$ cat src/rtl/serial_add_pkg.sv
// Shared types for the bit-serial add sequencer: FSM state encoding and its width.
package serial_add_pkg;

    localparam int STATE_W = 2;

    typedef enum logic [STATE_W-1:0] {
        IDLE = 2'd0,
        RUN  = 2'd1,
        DONE = 2'd2
    } state_e;

endpackage

$ cat src/rtl/serial_add_ctrl_fa.sv
// Single-bit full adder cell; the one datapath slice time-shared by the serial controller.
module serial_add_ctrl_fa (
    input  logic a,
    input  logic b,
    input  logic ci,
    output logic s,
    output logic co,
    output logic p
);

    assign p  = a ^ b;
    assign s  = p ^ ci;
    assign co = (a & b) | (p & ci);

endmodule

$ cat src/rtl/serial_add_ctrl.sv
// Bit-serial add sequencer: one FA reused LSB-first over W clocks, valid/ready on both sides.
// Optional early termination when no carry and no operand bits remain: SERIAL_ADD_EARLY_DONE_EN.
module serial_add_ctrl
    import serial_add_pkg::*;
#(
    parameter  int W  = 8,
    localparam int CW = $clog2(W + 1)
) (
    input  logic          clk,
    input  logic          rst_n,
    input  logic          start_valid,
    output logic          start_ready,
    input  logic [W-1:0]  a,
    input  logic [W-1:0]  b,
    input  logic          Cin,
    output logic          res_valid,
    input  logic          res_ready,
    output logic [W-1:0]  S,
    output logic          Cout,
    output logic          P,
    output logic [CW-1:0] cycles
);

    localparam logic [CW-1:0] LAST_K = CW'(W - 1);

    state_e        state_r, state_s;
    logic [W-1:0]  a_sh_r, a_sh_s;
    logic [W-1:0]  b_sh_r, b_sh_s;
    logic [W-1:0]  sum_r, sum_s;
    logic          carry_r, carry_s;
    logic          cout_r, cout_s;
    logic          p_r, p_s;
    // Doubles as the bit index k: both start at 0 and advance once per RUN cycle.
    logic [CW-1:0] cnt_r, cnt_s;
    logic          fa_sum_s, fa_co_s, fa_p_s;
    logic          early_s, last_s;

    serial_add_ctrl_fa u_fa (
        .a  (a_sh_r[0]),
        .b  (b_sh_r[0]),
        .ci (carry_r),
        .s  (fa_sum_s),
        .co (fa_co_s),
        .p  (fa_p_s)
    );

`ifdef SERIAL_ADD_EARLY_DONE_EN
    // Zero-filled shifting means only bits above index 0 can still be set.
    assign early_s = !fa_co_s
                     && ((a_sh_r >> 1) == {W{1'b0}})
                     && ((b_sh_r >> 1) == {W{1'b0}});
`else
    assign early_s = 1'b0;
`endif

    assign last_s = (cnt_r == LAST_K) || early_s;

    // State register.
    always_ff @(posedge clk or negedge rst_n) begin
        if (!rst_n) begin
            state_r <= IDLE;
        end else begin
            state_r <= state_s;
        end
    end

    // Next-state and next-datapath decode.
    always_comb begin
        state_s = state_r;
        a_sh_s  = a_sh_r;
        b_sh_s  = b_sh_r;
        sum_s   = sum_r;
        carry_s = carry_r;
        cout_s  = cout_r;
        p_s     = p_r;
        cnt_s   = cnt_r;
        case (state_r)
            IDLE: begin
                if (start_valid) begin
                    state_s = RUN;
                    a_sh_s  = a;
                    b_sh_s  = b;
                    carry_s = Cin;
                    sum_s   = {W{1'b0}};
                    p_s     = 1'b1;
                    cnt_s   = {CW{1'b0}};
                end else begin
                    state_s = IDLE;
                end
            end
            RUN: begin
                sum_s   = sum_r | (W'(fa_sum_s) << cnt_r);
                carry_s = fa_co_s;
                a_sh_s  = a_sh_r >> 1;
                b_sh_s  = b_sh_r >> 1;
                cnt_s   = cnt_r + CW'(1'b1);
                // Skipped upper bits are all-zero pairs, whose propagate is 0.
                if (early_s && (cnt_r != LAST_K)) begin
                    p_s = 1'b0;
                end else begin
                    p_s = p_r & fa_p_s;
                end
                if (last_s) begin
                    state_s = DONE;
                    cout_s  = fa_co_s;
                end else begin
                    state_s = RUN;
                end
            end
            DONE: begin
                if (res_ready) begin
                    state_s = IDLE;
                end else begin
                    state_s = DONE;
                end
            end
            default: begin
                state_s = IDLE;
            end
        endcase
    end

    // Datapath registers; results hold untouched through IDLE and DONE.
    always_ff @(posedge clk or negedge rst_n) begin
        if (!rst_n) begin
            a_sh_r  <= {W{1'b0}};
            b_sh_r  <= {W{1'b0}};
            sum_r   <= {W{1'b0}};
            carry_r <= 1'b0;
            cout_r  <= 1'b0;
            p_r     <= 1'b0;
            cnt_r   <= {CW{1'b0}};
        end else begin
            a_sh_r  <= a_sh_s;
            b_sh_r  <= b_sh_s;
            sum_r   <= sum_s;
            carry_r <= carry_s;
            cout_r  <= cout_s;
            p_r     <= p_s;
            cnt_r   <= cnt_s;
        end
    end

    assign start_ready = (state_r == IDLE);
    assign res_valid   = (state_r == DONE);
    assign S           = sum_r;
    assign Cout        = cout_r;
    assign P           = p_r;
    assign cycles      = cnt_r;

endmodule

$ cat config.mk
export PLATFORM = asap7
export DESIGN_NAME = serial_add_ctrl
export DESIGN_NICKNAME = d
export VERILOG_FILES = /design/src/rtl/serial_add_pkg.sv /design/src/rtl/serial_add_ctrl_fa.sv /design/src/rtl/serial_add_ctrl.sv
export SDC_FILE = /design/constraint.sdc
export NUM_CORES = 1
export LEC_CHECK = 0
export BUFFER_PORTS_ARGS = -buffer_cell BUFx4_ASAP7_75t_R
export CAP_MARGIN = 10
export CORE_MARGIN = 1
export CORE_UTILIZATION = 50
export CORNER = WC
export CTS_BUF_LIST = BUFx4_ASAP7_75t_R BUFx8_ASAP7_75t_R BUFx16f_ASAP7_75t_R
export DETAILED_ROUTE_END_ITERATION = 16
export PLACE_DENSITY = 0.74
export SYNTH_ARGS = -nofsm -noshare
export SYNTH_HDL_FRONTEND = slang
export SYNTH_SLANG_ARGS = --single-unit
export TNS_END_PERCENT = 20
$ cat constraint.sdc
# times in ps, capacitances in fF
create_clock -name clk -period 785 [get_ports clk]
set_input_delay 39.25 -clock clk [delete_from_list [all_inputs] [get_ports clk]]
set_output_delay 39.25 -clock clk [all_outputs]
set_load 0.5 [all_outputs]
-- After elaboration in Yosys (flattened, before gate mapping)
Cells that the tools add are included.
- shift-type cells: 1
- reduce and logical (&&, ||, !) cells: 4
- mux-type cells: 16
- bitwise operators: 7
- equal/unequal tests: 4
- $add $sub $neg: 1
- operators by type and width (cell ; count):
    8-bit case mux with 2 select lines ; 3
    8-bit 2-to-1 mux ; 3
    8-bit OR ; 1
    4-bit case mux with 2 select lines ; 1
    1-bit by 4-bit left shift with 8-bit output ; 1
    2-bit case mux with 3 select lines ; 1
    4-bit by 1-bit adder with 4-bit output (second input constant) ; 1
    4-bit by 3-bit equality test with 1-bit output (second input constant) ; 1
    2-bit 2-to-1 mux ; 2
    4-bit 2-to-1 mux ; 1
    1-bit case mux with 2 select lines ; 2
    2-bit AND reduction ; 2
    1-bit AND ; 3
    1-bit 2-to-1 mux ; 3
    2-bit by 1-bit equality test with 1-bit output (second input constant) ; 1
    2-bit equality test (second input constant) ; 1
    2-bit logical NOT ; 1
    2-bit != test (second input constant) ; 1
    2-bit nonzero test ; 1
    1-bit bitwise XOR ; 2
    1-bit OR ; 1
- flip-flop bits (word level): 33
- input port bits: 21

-- Logic depth before layout (Yosys ltp)
Gate-level depths: netlist of the first run.
- depth after elaboration: 5
- mapped depth: 5
- mapped depth without buffers: 4

-- Cells and area by module
Synthesis of the first run repeated with hierarchy kept, for this count alone.
- cells, all modules: 193
- area, all modules: 27.629 µm²
- by module, submodules not included (module ; times used ; area each (µm²) ; cells each ; seq. area each (µm²)):
    serial_add_ctrl ; 1 ; 27.163 ; 189 ; 12.510
    serial_add_ctrl_fa ; 1 ; 0.467 ; 4 ; 0.000

-- Least setup slack after synthesis of the first run
OpenSTA, ideal clock, no wires.
- path type: reg2reg
- from: register a_sh_r[0]
- to: register sum_r[0] (netlist: S[0])
- stages on the path, launching flop included: 5
- buffers on the path: 1
- slack: 429.1 ps
- data required time: 751.7 ps
- setup time: 33.3 ps
- data arrival time: 322.6 ps
- clock period less this slack: 355.9 ps
- cell sequence: DFFASRHQNx1 -> FAx1 -> AND2x2 -> AO32x1 -> BUFx2
- word-level cells in the longest chain between the ends: 5
- ends and longest elaborated chain (item ; line ; text):
    from (decl) ; serial_add_ctrl.sv:27 ; logic [W-1:0] a_sh_r, a_sh_s;
    from (signal assigned) ; serial_add_ctrl.sv:126 ; a_sh_r <= {W{1'b0}};
    from (signal assigned) ; serial_add_ctrl.sv:134 ; a_sh_r <= a_sh_s;
    1-bit bitwise XOR ; serial_add_ctrl_fa.sv:11 ; assign p = a ^ b;
    1-bit bitwise XOR ; serial_add_ctrl_fa.sv:12 ; assign s = p ^ ci;
    1-bit by 4-bit left shift with 8-bit output ; serial_add_ctrl.sv:92 ; sum_s = sum_r | (W'(fa_sum_s) << cnt_r);
    8-bit OR ; serial_add_ctrl.sv:92 ;
    8-bit case mux with 2 select lines ; serial_add_ctrl.sv:77 ; case (state_r)
    to (signal assigned) ; serial_add_ctrl.sv:128 ; sum_r <= {W{1'b0}};
    to (signal assigned) ; serial_add_ctrl.sv:136 ; sum_r <= sum_s;
    to (decl) ; serial_add_ctrl.sv:29 ; logic [W-1:0] sum_r, sum_s;
Every way passes these cells.
A chain may end at the register's enable or synchronous reset.

-- Final worst setup path of the first run
- from: register state_r[0]
- to: output start_ready
- word-level cells in the longest chain between the ends: 1
- ends and longest elaborated chain (item ; line ; text):
    from (decl) ; serial_add_ctrl.sv:26 ; state_e state_r, state_s;
    from (signal assigned) ; serial_add_ctrl.sv:63 ; state_r <= state_s;
    2-bit logical NOT ; serial_add_ctrl.sv:144 ; assign start_ready = (state_r == IDLE);
    to (decl) ; serial_add_ctrl.sv:12 ; output logic start_ready,
Every way passes these cells.

==> flow_metrics.py, run 1 <==
metrics = {
    "routing": {
        "antenna_left": 0,
        "wl_um": 481,
        "routed-via-count": 1822,
        "wl_per_cell_um": 1.68,
        "drc": 0,
        "drtIter0Drc": 34,
        "routed_via_density": 6.35,
        "dr.pass1.iters": 3,
    },
    "outcome": {
        "status": "completed",
    },
    "timing": {
        "min_period_ps": 458,
        "finalSetupTns_ps": 0,
        "finalSetupViolations": 0,
        "period_share_pct": 58.3,
        "hold_violations": 0,
        "max_freq_ghz": 2.18,
        "slew_headroom_pct": 41.7,
        "tightest_slew_ps": 187,
        "drv_slew": 0,
        "clock_skew_ps": 4.14,
        "rsz0062_at_grt": "false",
    },
    "clock_network": {
        "cts_buffers": 5,
        "cts_tree": "built",
        "cts_setup_buffers": 0,
        "clk_latency_ps": 77,
        "cts.sinks": 33,
        "path_clk_slew_ps": 31,
        "clockBufferDepth": 2,
        "h-tree-depth": 2,
        "clock-root-buffer": "BUFx4",
    },
    "global_routing": {
        "track_usage_pct": 7.18,
        "grt_max_degree": 34,
        "grt_first_pass_wirelength_um": 780,
        "grt_pass1_vias": 1748,
        "overflow": 0,
    },
    "cells_and_area": {
        "layout.nets": 256,
        "layout_commonest_cell": "BUFx4",
        "drive_above_1_share_pct": 27.2,
        "final_core_util_pct": 63.5,
        "syn2layout_area_growth_pct": 23.0,
        "mostFrequentLayoutCells": "BUFx4 (44), DFFASRHQNx1 (33), TIEHIx1 (33), INVx1 (26), AO22x1 (20)",
        "final_cells": 287,
        "n_antenna_cell": 0,
    },
    "synthesis": {
        "ys_seq_elements": 33,
        "syn_avg_cell_area_um2": 0.146,
        "syn_area_um2": 25.8,
        "ys_seq_area_share_pct": 48.5,
        "postSynthCellCount": 177,
        "ys_types": 24,
        "yosys_warnings": 1,
    },
    "pwr": {
        "p_sw_share_pct": 35.9,
        "p_leak_nw": 294,
        "p_seq_share_pct": 38.7,
        "internal_power_w": 0.000123,
        "ir_worst_vdd_uv": 1550,
        "combPwrFrac_pct": 47.5,
        "p_per_area_mw_per_mm2": 6040,
        "power.total_w": 0.000192,
        "p_switching_w": 0.0000687,
        "pwr-share-clk_pct": 13.8,
    },
    "placement": {
        "dp.cells": 278,
        "globalplace.congestion": 0.543,
        "port_buffers": 36,
        "hpwlAfterDp_um": 353,
    },
    "setup_path": {
        "crit_start": "state_r[0]",
        "arrival_ps": 419,
        "ff2ff_path_depth": 4,
        "reg2reg_slack_ps": 339,
        "critical_path.reg2reg.startpoint": "state_r[1]",
        "crit_fanout": 16,
        "startpoint_type": "flop",
        "cp.required_ps": 746,
        "rr_endpoint": "cycles[1]",
        "crit_type": "reg2out",
        "endpoint_kind": "output port",
    },
    "die": {
        "dieHeight_um": 9.18,
        "initial_core_util_pct": 51.6,
        "dieArea_um2": 84.3,
        "die_w_um": 9.18,
        "pin_count": 37,
        "fp-row-count": 26,
        "core_um2": 50.0,
    },
    "min_path": {
        "min_path_type": "in2async",
    },
    "flow_run": {
        "drv_cap": 0,
    },
}
## through the flow
| stage | hold slack (ps) | instance area (um^2) | setup WS, ps |
|---|---|---|---|
| finish | 1.80 | 31.8 | 327 |
| global route | 2.45 | 31.8 | 312 |
| CTS | 3.74 | 31.8 | 325 |
| detailed placement | 72.0 | 30.9 | 344 |
| global placement | 71.7 | 30.9 | 347 |
| floorplan | 11.0 | 27.2 | 429 |
## flip-flops by register name, indices dropped and copies added, names as in the netlist
name and flops:
carry_r 1, state_r 2, P 1, cycles 4
b_sh_r 8, Cout 1, a_sh_r 8, S 8
## per-layer routing
| layer | wire [um] | track usage (%) | up-vias |
|---|---|---|---|
| M6 | 0 | 0 | 0 |
| M2 | 175 | 15.4 | 997 |
| M1 | - | - | 682 |
| M4 | 37 | 2.73 | 30 |
| M5 | 30 | 3.60 | 0 |
| M7 | 0 | 0 | - |
| M3 | 238 | 13.6 | 113 |
## area by class of cell
type                            instances  area [um^2]
Clock buffer                            8        0.816
Fill cell                             263         18.3
Inverter                               31         1.56
Multi-Input combinational cell         92         10.1
Sequential cell                        33         12.5
Tap cell                               52         1.52
Tie cell                               33         1.44
Timing Repair Buffer                   38         3.82
## power by group through the flow
stage,clock [W],sequential (W),combinational [W]
after detailed placement,0,0.0000752,0.0000909
after floorplan,0,0.0000700,0.0000804
final,0.0000265,0.0000742,0.0000910
after global routing,0.0000281,0.0000754,0.0000957
after global placement,0,0.0000747,0.0000902
after CTS,0.0000269,0.0000742,0.0000913
## worst max-delay path, stage by stage (launching register included)
cell and delay (ps):
DFFASRHQNx1 163, BUFx2 89, AND2x2 49, BUFx4 40
## synth_stat cells
cell type	count	share of area, %
DFFASRHQNx1	33	48
INVx1	26	4.4
AO22x1	20	10
BUFx2	18	5.1
AO21x1	14	4.7
AO32x1	9	4.1
AND3x1	8	2.7
OAI21x1	7	3.2
AND2x2	6	2.0
AOI22x1	6	3.4
OA21x2	5	2.0
OR3x1	5	1.7
NOR2x1	4	1.4
INVx3	3	0.85
NAND2x1	3	1.0
BUFx6f	2	1.1
AO221x1	1	0.56
FAx1	1	0.79
INVx2	1	0.23
INVx8	1	0.56
OR2x2	1	0.34
OR5x1	1	0.45
TIEHIx1	1	0.17
XNOR2x2	1	0.62
## kinds of logic after synthesis
logic type,count (synthesis),share of synthesized area (%)
AOI/OAI and AO/OA,62,28.1
and+or+nand+nor,28,9.60
DFF,33,48.5
xor gates and xnor gates,1,0.621
other,1,0.169
buffers and inverters,51,12.3
adders and majority gates,1,0.791
## worst max path at each step
stage / end / slack [ps]
floorplan: S[0] / 429
global placement: cycles[1] / 347
detailed placement: cycles[1] / 344
CTS: start_ready / 325
global route: start_ready / 312
finish: start_ready / 327
## repair_timing
item                                    4_1_cts  5_1_grt
resized for setup                             0        0
hold buffers                                  1        0
hold endpoints to repair                     33        0
endpoints found under the setup margin        0        0
(Power assumes the default switching activity.)
==> inputs of run 2 (changes only) <==
==> constraint.sdc (replaced) <==
# times in ps, capacitances in fF
create_clock -name clk -period 450 [get_ports clk]
set_input_delay 22.5 -clock clk [delete_from_list [all_inputs] [get_ports clk]]
set_output_delay 22.5 -clock clk [all_outputs]
set_load 0.5 [all_outputs]
==> flow_metrics.py, run 2 (synthesized netlist as in run 1, its figures left out) <==
metrics = {
    "placement": {
        "port_buffers": 36,
        "hpwlAfterDp_um": 338,
        "globalplace.congestion": 0.537,
    },
    "timing": {
        "finalSetupTns_ps": 0,
        "whs_ps": 10.9,
        "hold_violations": 0,
        "rsz0062_at_grt": "false",
        "slew_headroom_pct": 32.9,
        "max_freq_ghz": 2.71,
        "min_period_ps": 369,
        "drv_slew": 0,
        "clock_skew_ps": 4.16,
        "finalSetupViolations": 0,
        "tightest_slew_ps": 215,
        "period_share_pct": 81.9,
    },
    "die": {
        "core_um2": 50.0,
        "fp-row-count": 26,
        "pin_count": 37,
        "die_w_um": 9.18,
        "dieHeight_um": 9.18,
        "dieArea_um2": 84.3,
        "initial_core_util_pct": 51.6,
    },
    "cells_and_area": {
        "mostFrequentLayoutCells": "BUFx4 (41), DFFASRHQNx1 (33), TIEHIx1 (33), INVx1 (26), AO22x1 (20)",
        "fill_cells": 281,
        "layout_commonest_cell": "BUFx4",
        "drive_above_1_share_pct": 29.0,
        "layout.nets": 262,
        "syn2layout_area_growth_pct": 25.2,
        "n_antenna_cell": 0,
    },
    "min_path": {
        "min_path_type": "in2reg",
        "hold_depth": 3,
    },
    "flow_run": {
        "drv_cap": 0,
    },
    "global_routing": {
        "grt_max_degree": 34,
        "track_usage_pct": 6.99,
        "grt_pass1_vias": 1743,
        "overflow": 0,
        "grt_first_pass_wirelength_um": 768,
    },
    "setup_path": {
        "startpoint_type": "flop",
        "reg2reg_slack_ps": 89,
        "crit_fanout": 28,
        "crit_type": "reg2out",
        "cp-endpoint": "start_ready",
        "path_buf_inv": 2,
        "rr_endpoint": "cycles[1]",
        "crit_chain": "BUFx3 -> AND2x2 -> BUFx4",
        "crit_cells": 3,
        "cp.required_ps": 428,
        "endpoint_kind": "output port",
        "arrival_ps": 346,
        "slowest_stage": "DFFASRHQNx1",
        "crit_start": "state_r[0]",
        "critical_path.reg2reg.startpoint": "state_r[0]",
        "ff2ff_path_depth": 4,
        "max_stage_delay_ps": 102,
        "cp_top_family": "buffers and inverters",
    },
    "clock_network": {
        "cts_buffers": 5,
        "clk_latency_ps": 78,
        "path_clk_slew_ps": 31,
        "cts_tree": "built",
        "cts.sinks": 33,
        "h-tree-depth": 2,
        "cts_setup_buffers": 0,
        "clockBufferDepth": 2,
        "clock-root-buffer": "BUFx4",
        "ctsResizeCount": 0,
    },
    "pwr": {
        "p_leak_nw": 303,
        "ir_worst_vdd_uv": 2570,
        "p_per_area_mw_per_mm2": 10600,
    },
    "routing": {
        "dr.pass1.iters": 2,
        "routed_via_density": 6.42,
        "routed-via-count": 1881,
        "antenna_left": 0,
        "drc": 0,
        "wl_um": 466,
        "drtIter0Drc": 29,
        "wl_per_cell_um": 1.59,
    },
    "outcome": {
        "status": "completed",
    },
}
[run 2: worst min-delay path by stage]
stage	from	endpoint	slack, ps
finish	b[5]	b_sh_r[5]	11
global route	b[2]	b_sh_r[2]	8
CTS	b[5]	b_sh_r[5]	9
detailed placement	rst_n	b_sh_r[6]	54
global placement	rst_n	b_sh_r[6]	54
floorplan	rst_n	Cout	-6
[run 2: what timing repair did]
action                     4_1_cts  5_1_grt
setup endpoints to repair        0        0
hold endpoints to repair        34        0
hold buffers                     3        0
[run 2: final cells by class]
class / instances / area, um^2 / area share (%)
Sequential cell: 33 / 12.5 / 38.7
Multi-Input combinational cell: 92 / 10.1 / 31.2
Timing Repair Buffer: 44 / 4.27 / 13.2
Inverter: 31 / 1.56 / 4.83
Tap cell: 52 / 1.52 / 4.69
Tie cell: 33 / 1.44 / 4.47
Clock buffer: 7 / 0.860 / 2.66
Clock inverter: 1 / 0.0583 / 0.181
[run 2: through the flow]
| step | cell area (um^2) | total power [W] | instances | util [%] | setup slack, ps |
|---|---|---|---|---|---|
| floorplan | 27.2 | 0.000262 | 209 | - | 94.1 |
| global route | 32.3 | 0.000355 | 293 | 64.6 | 70.6 |
| global placement | 31.2 | 0.000292 | 282 | 62.3 | 92.5 |
| finish | 32.3 | 0.000342 | 293 | 64.6 | 81.3 |
| detailed placement | 31.2 | 0.000293 | 282 | 62.3 | 90.6 |
| CTS | 32.3 | 0.000343 | 293 | 64.6 | 81.0 |
[run 2: routing by layer]
metal	global-route usage, %	vias to the layer above	routed length, um	part of all wire, %
M1	-	693	-	-
M6	0	0	0	0
M4	2.16	33	48	10
M5	3.80	0	29	6.2
M7	0	-	0	0
M3	12.6	127	219	47
M2	16.0	1028	169	36
[run 2: where the power goes]
group	internal, W	leakage (nW)	total, W	switching, W
clock network	0.0000277	15.6	0.0000503	0.0000225
registers	0.000103	72.3	0.000123	0.0000196
logic	0.0000897	216	0.000169	0.0000791
total	0.000221	303	0.000342	0.000121
[run 2: worst register-to-register path: cells and delay by family (launching register included)]
family                 cells  stage delay (ps)
AOI/OAI and AO/OA          2               78
and+or+nand+nor            1               85
DFF                        1              102
buffers and inverters      1               72
